`config.mk`:
```
export PLATFORM = asap7
export DESIGN_NAME = pulse_width_decoder
export DESIGN_NICKNAME = d
export VERILOG_FILES = /design/src/rtl/pwd_pkg.sv /design/src/rtl/pulse_width_meter.sv /design/src/rtl/pulse_width_decoder.sv
export SDC_FILE = /design/constraint.sdc
export NUM_CORES = 1
export LEC_CHECK = 0
export BUFFER_PORTS_ARGS = -buffer_cell BUFx2_ASAP7_75t_R
export CORE_MARGIN = 1
export CORE_UTILIZATION = 64
export CORNER = WC
export CTS_BUF_LIST = BUFx4_ASAP7_75t_R BUFx8_ASAP7_75t_R BUFx16f_ASAP7_75t_R
export CTS_CLUSTER_SIZE = 30
export DETAILED_ROUTE_END_ITERATION = 7
export PLACE_DENSITY_LB_ADDON = 0.15
export SYNTH_ARGS = -nofsm -noshare
export SYNTH_HDL_FRONTEND = slang
export SYNTH_HIERARCHICAL = 1
export SYNTH_MINIMUM_KEEP_SIZE = 0
export SYNTH_SLANG_ARGS = --single-unit
```
`constraint.sdc`:
```
# times in ps, capacitances in fF
create_clock -name clock -period 825 [get_ports clock]
set_clock_uncertainty 5 [all_clocks]
set_input_delay 123.75 -clock clock [delete_from_list [all_inputs] [get_ports clock]]
set_output_delay 123.75 -clock clock [all_outputs]
set_load 2 [all_outputs]
```
`src/rtl/pwd_pkg.sv`:
```
// rtl/pwd_pkg.sv - shared state encoding and default width bounds for the pulse width decoder
// Ports: none (package).
package pwd_pkg;

  typedef enum logic [1:0] {
    ST_IDLE = 2'd0,
    ST_HDR  = 2'd1,
    ST_PAY  = 2'd2,
    ST_HOLD = 2'd3
  } pwd_state_t;

  // Pulse width classification bounds in clock cycles, inclusive.
  // The backscatter modulator uses the same values.
  localparam int LB0_DEFAULT = 400;
  localparam int UB0_DEFAULT = 600;
  localparam int LB1_DEFAULT = 1200;
  localparam int UB1_DEFAULT = 1600;

  localparam logic [3:0] HEADER_DEFAULT = 4'b1010;

endpackage

```
`src/rtl/pulse_width_meter.sv`:
```
// rtl/pulse_width_meter.sv - synchronises the trigger input and measures each high pulse width
// Ports:
//   clock, reset    : system clock, asynchronous active-high reset
//   trigger_signal  : raw envelope detector output (asynchronous)
//   trig_s          : synchronised trigger level
//   rise, fall      : single-cycle edge strobes on trig_s
//   width           : saturating high-time count, valid on the fall strobe
module pulse_width_meter #(
  parameter int CNT_W = 16
) (
  input  logic             clock,
  input  logic             reset,
  input  logic             trigger_signal,
  output logic             trig_s,
  output logic             rise,
  output logic             fall,
  output logic [CNT_W-1:0] width
);

  logic sync_q;
  logic trig_d;

  always_ff @(posedge clock or posedge reset) begin
    if (reset) begin
      sync_q <= 1'b0;
      trig_s <= 1'b0;
      trig_d <= 1'b0;
    end else begin
      sync_q <= trigger_signal;
      trig_s <= sync_q;
      trig_d <= trig_s;
    end
  end

  assign rise = trig_s & ~trig_d;
  assign fall = ~trig_s & trig_d;

  // The rise cycle is itself a high cycle, so the counter restarts at 1;
  // on the fall strobe width equals the number of cycles trig_s was high.
  always_ff @(posedge clock or posedge reset) begin
    if (reset) begin
      width <= '0;
    end else if (rise) begin
      width <= CNT_W'(1);
    end else if (trig_s && !(&width)) begin
      width <= width + CNT_W'(1);
    end
  end

endmodule

```
`src/rtl/pulse_width_decoder.sv`:
```
// rtl/pulse_width_decoder.sv - decodes pulse-width-coded downlink frames and hands them downstream
// Ports:
//   clock, reset    : system clock, asynchronous active-high reset
//   trigger_signal  : envelope detector output (asynchronous)
//   frame_valid     : frame_data holds a complete header-matched frame
//   frame_ready     : downstream accepts the frame
//   frame_data      : payload, first received bit in the MSB
//   overrun         : one-cycle pulse per pulse completing while a frame is held
//   bit_error       : one-cycle pulse on bad width, gap timeout or header mismatch
module pulse_width_decoder
  import pwd_pkg::*;
#(
  parameter int                  CNT_W    = 16,
  parameter int                  LB0      = LB0_DEFAULT,
  parameter int                  UB0      = UB0_DEFAULT,
  parameter int                  LB1      = LB1_DEFAULT,
  parameter int                  UB1      = UB1_DEFAULT,
  parameter int                  HDR_BITS = 4,
  parameter logic [HDR_BITS-1:0] HEADER   = HDR_BITS'(HEADER_DEFAULT),
  parameter int                  PAY_BITS = 16,
  parameter int                  GAP_MAX  = 8000
) (
  input  logic                clock,
  input  logic                reset,
  input  logic                trigger_signal,
  output logic                frame_valid,
  input  logic                frame_ready,
  output logic [PAY_BITS-1:0] frame_data,
  output logic                overrun,
  output logic                bit_error
);

  localparam int MAX_BITS = (PAY_BITS > HDR_BITS) ? PAY_BITS : HDR_BITS;
  localparam int LEN_W    = $clog2(MAX_BITS + 1);

  logic             trig_s;
  logic             rise;
  logic             fall;
  logic [CNT_W-1:0] width;

  pulse_width_meter #(
    .CNT_W(CNT_W)
  ) u_meter (
    .clock          (clock),
    .reset          (reset),
    .trigger_signal (trigger_signal),
    .trig_s         (trig_s),
    .rise           (rise),
    .fall           (fall),
    .width          (width)
  );

  pwd_state_t          state, state_nxt;
  logic [LEN_W-1:0]    len, len_nxt;
  logic [PAY_BITS-2:0] bit_buf;
  logic [PAY_BITS-1:0] shifted;
  logic [CNT_W-1:0]    gap_cnt;
  logic                shift_en;
  logic                load_frame;
  logic                valid_nxt;
  logic                err_nxt;
  logic                ovr_nxt;

  logic width_sat;
  logic is_bit0;
  logic is_bit1;
  logic bit_ok;
  logic timeout;
  logic hdr_match;

  assign width_sat = &width;
  assign is_bit0   = (width >= CNT_W'(LB0)) && (width <= CNT_W'(UB0));
  assign is_bit1   = (width >= CNT_W'(LB1)) && (width <= CNT_W'(UB1));
  assign bit_ok    = !width_sat && (is_bit0 || is_bit1);
  assign shifted   = {bit_buf, is_bit1};
  assign hdr_match = (shifted[HDR_BITS-1:0] == HEADER);
  assign timeout   = (gap_cnt > CNT_W'(GAP_MAX));

  always_comb begin
    state_nxt  = state;
    len_nxt    = len;
    shift_en   = 1'b0;
    load_frame = 1'b0;
    valid_nxt  = frame_valid;
    err_nxt    = 1'b0;
    ovr_nxt    = 1'b0;

    case (state)
      ST_IDLE: begin
        if (fall) begin
          if (bit_ok) begin
            shift_en  = 1'b1;
            len_nxt   = LEN_W'(1);
            state_nxt = ST_HDR;
          end else begin
            err_nxt = 1'b1;
          end
        end
      end

      ST_HDR: begin
        if (timeout) begin
          err_nxt   = 1'b1;
          state_nxt = ST_IDLE;
        end else if (fall) begin
          if (!bit_ok) begin
            err_nxt   = 1'b1;
            state_nxt = ST_IDLE;
          end else begin
            shift_en = 1'b1;
            if (len == LEN_W'(HDR_BITS - 1)) begin
              // No sliding search: a wrong header drops everything.
              if (hdr_match) begin
                len_nxt   = '0;
                state_nxt = ST_PAY;
              end else begin
                err_nxt   = 1'b1;
                state_nxt = ST_IDLE;
              end
            end else begin
              len_nxt = len + LEN_W'(1);
            end
          end
        end
      end

      ST_PAY: begin
        if (timeout) begin
          err_nxt   = 1'b1;
          state_nxt = ST_IDLE;
        end else if (fall) begin
          if (!bit_ok) begin
            err_nxt   = 1'b1;
            state_nxt = ST_IDLE;
          end else begin
            shift_en = 1'b1;
            if (len == LEN_W'(PAY_BITS - 1)) begin
              load_frame = 1'b1;
              valid_nxt  = 1'b1;
              state_nxt  = ST_HOLD;
            end else begin
              len_nxt = len + LEN_W'(1);
            end
          end
        end
      end

      ST_HOLD: begin
        // Any pulse finishing here is dropped, even on the accept cycle.
        if (fall) begin
          ovr_nxt = 1'b1;
        end
        if (frame_valid && frame_ready) begin
          valid_nxt = 1'b0;
          state_nxt = ST_IDLE;
        end
      end

      default: begin
        state_nxt = ST_IDLE;
      end
    endcase
  end

  always_ff @(posedge clock or posedge reset) begin
    if (reset) begin
      state       <= ST_IDLE;
      len         <= '0;
      bit_buf     <= '0;
      frame_valid <= 1'b0;
      frame_data  <= '0;
      overrun     <= 1'b0;
      bit_error   <= 1'b0;
    end else begin
      state       <= state_nxt;
      len         <= len_nxt;
      frame_valid <= valid_nxt;
      overrun     <= ovr_nxt;
      bit_error   <= err_nxt;
      if (shift_en) begin
        bit_buf <= shifted[PAY_BITS-2:0];
      end
      if (load_frame) begin
        frame_data <= shifted;
      end
    end
  end

  // Free-running low-time counter; only HDR and PAY act on it, and every
  // frame starts from a rise, so it is always fresh when a frame begins.
  always_ff @(posedge clock or posedge reset) begin
    if (reset) begin
      gap_cnt <= '0;
    end else if (rise) begin
      gap_cnt <= '0;
    end else if (!trig_s && !(&gap_cnt)) begin
      gap_cnt <= gap_cnt + CNT_W'(1);
    end
  end

endmodule
```
==> results.md, run 1 <==
- Count leader, synth: DFFASRHQNx1
- CTS tree: built
- Wl on M2: 391 um
- R2r setup slk: 167 ps
- # Post-CTS Setup Buffers: 0
- M3 WL: roughly 520 um
- CP startpoint kind: flip-flop
- Status: finished clean
- Worst reg2reg path endpoint: frame_data[4]
- Vias in the first global route: slightly below 4000
- Wire per inst: between 1.5 and 2 um
- Worst-case reg-to-reg path depth: 8
- PwrDens: 1990 mW/mm2
- Htree depth: 3
- Fin crit period: about 660 ps
- CTS Buf Count: 9
- Crit-path max cell delay: approximately 140 ps
- ANT cells: 0
- Synth top area share: 45.1%
- Clock sink count: 76
- GRT Total Usage: 8.76%
- Root buffer cell: BUFx4
- Max rail drop VDD: 1110 uV
- Worst-skew pair later-pin latency: between 90 and 100 ps
- Worst-Margin Slew: 268 ps
- Setup_tns: 0 ps
- DR WL M4: between 70 and 80 um
- Layout overhead on the synthesized area: 10.2%
- Residual DRC: 0
- Worst-path maximum fanout: 33
- Synthesized area: 63.8 um2
- Die Y: 12.0 um
- Logic pwr share: 20.0%
- Synth unique cells: 43
- Max-Cap Viols: 0
- Final WL: 1.01 mm
- Critical Path AT: 716 ps
- Finished Layout Cells: 612
- Antenna viol nets, final: 0
- Flop pwr share: 43.7%
- Detailed Routing Iterations Pass 1: 4
- Count of input and output buffers: 22
- Asr flop ratio synth: 100%
- Core ar.: slightly below 100 um2
- Synthesized area per cell: between 0.1 and 0.15 um2
- CP max-delay cell: DFFASRHQNx1
- Commonest cells in the synthesized netlist: 76 x DFFASRHQNx1, 64 x INVx1, 31 x NAND2x1
- Top FF cell, synth: DFFASRHQNx1
- Leakage Power: ~760 nW
- Starting Density: 66.1%
- CP startpoint: u_meter/width[0]
- Clock transition at path regs: roughly 36 ps
- Sw Share: 37.4%
- Yosys warnings: 33
- Final Wtd Congestion: 0.548
- Cts hold-fix bufs: 0
- Hold Path Class: in -> reg
- Peak Freq: 1520 MHz
- Critical path class: reg -> reg
- Worst path cell trace: INVx1 -> OR2x2 -> OR5x1 -> OAI21x1 -> AO22x2 -> AND3x1 -> BUFx2 -> OA21x2
- Ports: 23
- # resized after CTS: 0
- Detailed-route via count: 4237
- Critical R2R Launch: u_meter/width[0]
- Final setup margin: about 170 ps
- DRT iter0 DRCs: about 200
- Final Setup Violations: 0
- Placed insts: 597
- Final hold vios: 0
- Net Switching: 0.0000523 W
- Worst setup EP type: flip-flop
- Hpwl dp: 727 um
- Die area: approximately 140 um2
- Fin util: 72.8%
- Row count: 36
- Crit path required time: 883 ps
- CP endpoint: frame_data[4]
- Largest net degree at the start of global routing: 36
- First-pass GRT wire length: approximately 1.7 mm
- Internal Power: between 0.00008 and 0.00009 W
- Synth Instances: between 400 and 500
- Post-Place Worst Slack: 182 ps
- Slew HR: 16.3%
- Final Max Tran Viols: 0
- Seq/Total Area, Yosys: 45.1%
- Nets: between 500 and 600
- Synth area leaders: DFFASRHQNx1 45%, INVx1 4.4%, OA21x2 4.3%
- Yosys top cell by area: DFFASRHQNx1
- Final period utilization: 79.8%
- Share of cells above drive strength 1: 27.6%
- Clk buf depth: 2
- Via density: ~6.9
- Die width: 12.0 um
- RSZ-0062 raised after global routing: false
- GR Overflow Total: 0
- Seq cells post-synth: 76
- Clock power share: 36.3%
==> registers in the layout, summed over array words and instances (netlist names) <==
name            flops
u_meter/sync_q      1
u_meter/width      16
u_meter/trig_s      1
frame_data         16
bit_error           1
bit_buf            15
u_meter/trig_d      1
frame_valid         1
overrun             1
gap_cnt            16
state               2
len                 5
==> routing by layer <==
layer | global-route usage, % | part of all wire [%] | vias to the layer above
M1 | - | - | 1623
M2 | 21.1 | 39 | 2372
M3 | 17.8 | 51 | 219
M4 | 1.41 | 7.9 | 23
M5 | 2.50 | 1.9 | 0
M6 | 0 | 0 | 0
M7 | 0 | 0 | -
==> stage by stage <==
stage / cell area [um2] / hold WS, ps / total power (W)
after floorplan: 67.1 / 62.2 / 0.0000878
after global placement: 68.9 / 62.8 / 0.0000898
after detailed placement: 68.9 / 64.6 / 0.0000903
after CTS: 70.3 / 22.2 / 0.000140
after global routing: 70.3 / 19.1 / 0.000145
final: 70.3 / 23.5 / 0.000140
==> critical path: cells and delay by family, from the launching register on <==
family / cells / cell delay, ps
AOI/OAI and AO/OA: 3 / 170
DFF: 1 / 138
buffers and inverters: 2 / 135
and+or+nand+nor: 3 / 168
==> final cells by class <==
cell class | instances | area [um2]
multi-input cells | 284 | 30.0
flip-flops and latches | 76 | 28.8
fillers | 469 | 26.2
tie cells | 76 | 3.32
inverters | 64 | 2.81
well taps | 72 | 2.10
repair buffers | 25 | 1.82
clock buffers | 10 | 1.02
clock inverters | 5 | 0.467
==> layout by cell type, fill, tap and decap left out, drive strengths merged, types with 17 or more instances in the layout <==
cell type	count
AND2	31
AND3	19
AOI21	17
BUF	35
DFFASRHQN	76
INV	69
NAND2	31
NOR2	20
OA21	27
OR3	25
TIEHI	76
==> logic make-up after synthesis <==
family | Yosys count | synth area share, %
and+or+nand+nor | 168 | 24.5
AOI/OAI and AO/OA | 109 | 20.7
buffers and inverters | 87 | 7.76
DFF | 76 | 45.1
xor gates and xnor gates | 6 | 1.53
other | 2 | 0.137
adders and majority gates | 1 | 0.206
==> power groups by stage <==
| stage | Clock, W | Sequential [W] | Combinational, W |
|---|---|---|---|
| 6_report | 0.0000507 | 0.0000611 | 0.0000280 |
| 3_5_place_dp | 0 | 0.0000626 | 0.0000277 |
| 2_1_floorplan | 0 | 0.0000598 | 0.0000279 |
| 3_3_place_gp | 0 | 0.0000624 | 0.0000274 |
| 4_1_cts | 0.0000514 | 0.0000610 | 0.0000278 |
| 5_1_grt | 0.0000539 | 0.0000616 | 0.0000296 |
==> worst min-delay path by stage <==
stage	start	end	slack, ps	depth (start not counted)
6_report	trigger_signal	u_meter/sync_q	24	1
2_1_floorplan	u_meter/sync_q	u_meter/trig_s	62	1
5_1_grt	trigger_signal	u_meter/sync_q	19	1
4_1_cts	trigger_signal	u_meter/sync_q	22	1
3_5_place_dp	u_meter/sync_q	u_meter/trig_s	65	1
3_3_place_gp	u_meter/sync_q	u_meter/trig_s	63	1
Power figures use the tool's default switching activity.
==> run 2, diff against run 1 <==
--- a/config.mk
+++ b/config.mk
@@ -7,7 +7,7 @@
 export LEC_CHECK = 0
 export BUFFER_PORTS_ARGS = -buffer_cell BUFx2_ASAP7_75t_R
 export CORE_MARGIN = 1
-export CORE_UTILIZATION = 64
+export CORE_UTILIZATION = 62
 export CORNER = WC
 export CTS_BUF_LIST = BUFx4_ASAP7_75t_R BUFx8_ASAP7_75t_R BUFx16f_ASAP7_75t_R
 export CTS_CLUSTER_SIZE = 30
==> constraint.sdc (replaced) <==
# times in ps, capacitances in fF
create_clock -name clock -period 635 [get_ports clock]
set_clock_uncertainty 5 [all_clocks]
set_input_delay 95.25 -clock clock [delete_from_list [all_inputs] [get_ports clock]]
set_output_delay 95.25 -clock clock [all_outputs]
set_load 2 [all_outputs]
==> results.md, run 2 (same netlist as run 1, synthesis figures left out) <==
- Clock sink count: 76 (unchanged)
- Layout overhead on the synthesized area: 12.5% (was 10.2%)
- Final hold vios: 0 (unchanged)
- Worst-path maximum fanout: 15 (was 33)
- Die Y: 12.1 um (was 12.0 um)
- Leakage Power: 793 nW (was 764 nW)
- CP startpoint kind: flip-flop (unchanged)
- Final Max Tran Viols: 0 (unchanged)
- Antenna viol nets, final: 0 (unchanged)
- Share of cells above drive strength 1: 29.3% (was 27.6%)
- Crit path required time: 695 ps (was 883 ps)
- Worst setup EP type: flip-flop (unchanged)
- RSZ-0062 raised after global routing: false (unchanged)
- Area occupied by multi-input gates: 30.0 um2 (unchanged)
- Worst Hold Depth: 2 (was 1)
- Top Registers: frame_data x16, gap_cnt x16, u_meter/width x16 (unchanged)
- GR Overflow Total: 0 (unchanged)
- Peak Freq: 1680 MHz (was 1520 MHz)
- Wire per inst: 1.64 um (about the same)
- Final period utilization: 94.0% (was 79.8%)
- CTS Buf Count: 9 (unchanged)
- Detailed Routing Iterations Pass 1: 3 (was 4)
- Final Setup Violations: 0 (unchanged)
- ANT cells: 0 (unchanged)
- Critical path class: reg -> reg (unchanged)
- Setup_tns: 0 ps (unchanged)
- Root buffer cell: BUFx4 (unchanged)
- Worst-case reg-to-reg path depth: 8 (unchanged)
- Htree depth: 3 (unchanged)
- Hpwl dp: 742 um (was 727 um)
- Slew HR: 18.4% (was 16.3%)
- Count of input and output buffers: 22 (unchanged)
- Starting Density: 63.3% (was 66.1%)
- Detailed-route via count: 4305 (was 4237)
- Die width: 12.1 um (was 12.0 um)
- Worst-skew pair later-pin latency: 93 ps (was 92 ps)
- Endpoint, Worst Hold: u_meter/sync_q (unchanged)
- PwrDens: 2620 mW/mm2 (was 1990 mW/mm2)
- Critical R2R Launch: u_meter/width[9] (was u_meter/width[0])
- Row count: 37 (was 36)
- Worst reg2reg path endpoint: frame_data[12] (was frame_data[4])
- # fillers: 506 (was 469)
- CTS tree: built (unchanged)
- Finished Layout Cells: 627 (was 612)
- Max-Cap Viols: 0 (unchanged)
- First-pass GRT wire length: 1.77 mm (was 1.73 mm)
- Core ar.: 101 um2 (was 96.6 um2)
- # Post-CTS Setup Buffers: 0 (unchanged)
- Worst hold start: trigger_signal (unchanged)
- Hold Path Class: in -> reg (unchanged)
- DRT iter0 DRCs: 175 (was 199)
- Final Power: 0.000188 W (was 0.000140 W)
- Most frequent cells in the layout: 76 x DFFASRHQNx1, 76 x TIEHIx1, 63 x INVx1 (unchanged)
- Residual DRC: 0 (unchanged)
- R2r setup slk: 38 ps (was 167 ps)
- Fin crit period: 597 ps (was 658 ps)
- Ports: 23 (unchanged)
- Die area: 148 um2 (was 144 um2)
- Placed insts: 610 (was 597)
- GRT Total Usage: 8.85% (was 8.76%)
- Clk buf depth: 2 (unchanged)
- Worst-Margin Slew: 261 ps (was 268 ps)
- Final Wtd Congestion: 0.534 (was 0.548)
- Vias in the first global route: 3889 (was 3847)
- Status: finished clean (unchanged)
- Via density: 6.87 (was 6.92)
- Max rail drop VDD: 1260 uV (was 1110 uV)
- Nets: 552 (was 540)
- Critical Path AT: 656 ps (was 716 ps)
- Clock transition at path regs: 39 ps (was 36 ps)
- FF+latch area: 28.8 um2 (unchanged)
- Final WL: 1.03 mm (was 1.01 mm)
- Largest net degree at the start of global routing: 34 (was 36)
run 2: changes by cell type in the layout (fill, tap and decap cells not counted), sizes merged:
cell / previous run / this run
CKINVDC: 0 / 1
BUF: 35 / 47
run 2: where the power goes:
group	internal, W	leakage (nW)	switching (W)	total (W)
combinational	0.0000169	623	0.0000220	0.0000396
sequential	0.0000712	142	0.00000629	0.0000776
clock	0.0000285	27.5	0.0000424	0.0000710
total	0.000117	793	0.0000707	0.000188
run 2: how the worst max path moves through the flow:
stage / from / endpoint / slack (ps) / cells past startpoint
3_5_place_dp: u_meter/width[9] / frame_data[9] / 45 / 8
4_1_cts: u_meter/width[9] / frame_data[12] / 41 / 8
3_3_place_gp: u_meter/width[9] / frame_data[8] / 63 / 8
6_report: u_meter/width[9] / frame_data[12] / 38 / 8
5_1_grt: u_meter/width[9] / frame_data[12] / 22 / 8
2_1_floorplan: u_meter/width[7] / len[2] / 61 / 9
run 2: through the flow:
step                setup WS (ps)  utilization, %  hold slack (ps)  cell area (um2)
floorplan                    60.8               -             62.2             67.1
global placement             62.7            69.3             64.1             69.9
detailed placement           45.0            69.3             64.6             69.9
CTS                          41.5            71.2             16.3             71.8
global route                 21.5            71.2             11.9             71.8
finish                       38.3            71.2             18.2             71.8
run 2: per-layer routing:
metal / part of all wire, % / track usage [%] / wire length (um)
M2: 40 / 21.6 / 410
M3: 50 / 17.5 / 519
M4: 7.2 / 1.56 / 74
M5: 2.4 / 2.86 / 25
M6: 0 / 0 / 0
M7: 0 / 0 / 0
run 2: layout make-up:
type	count	area share (%)
repair buffers	37	3.98
multi-input cells	284	41.8
inverters	64	3.92
clock buffers	10	1.52
flip-flops and latches	76	40.1
tie cells	76	4.63
clock inverters	6	1.08
well taps	74	3.00
run 2: critical path, cell delays in order (launching register included):
cell         delay [ps]
DFFASRHQNx1         119
INVx1                60
INVx1                31
OR5x1                70
OAI21x1              34
AO22x2               60
AND3x1               90
BUFx6f               60
OA21x2               37
run 2: repair_timing:
action	CTS	global route
gates resized for setup	0	0
hold buffers	1	0
endpoints found under the setup margin	0	0
endpoints found under the hold margin	1	0
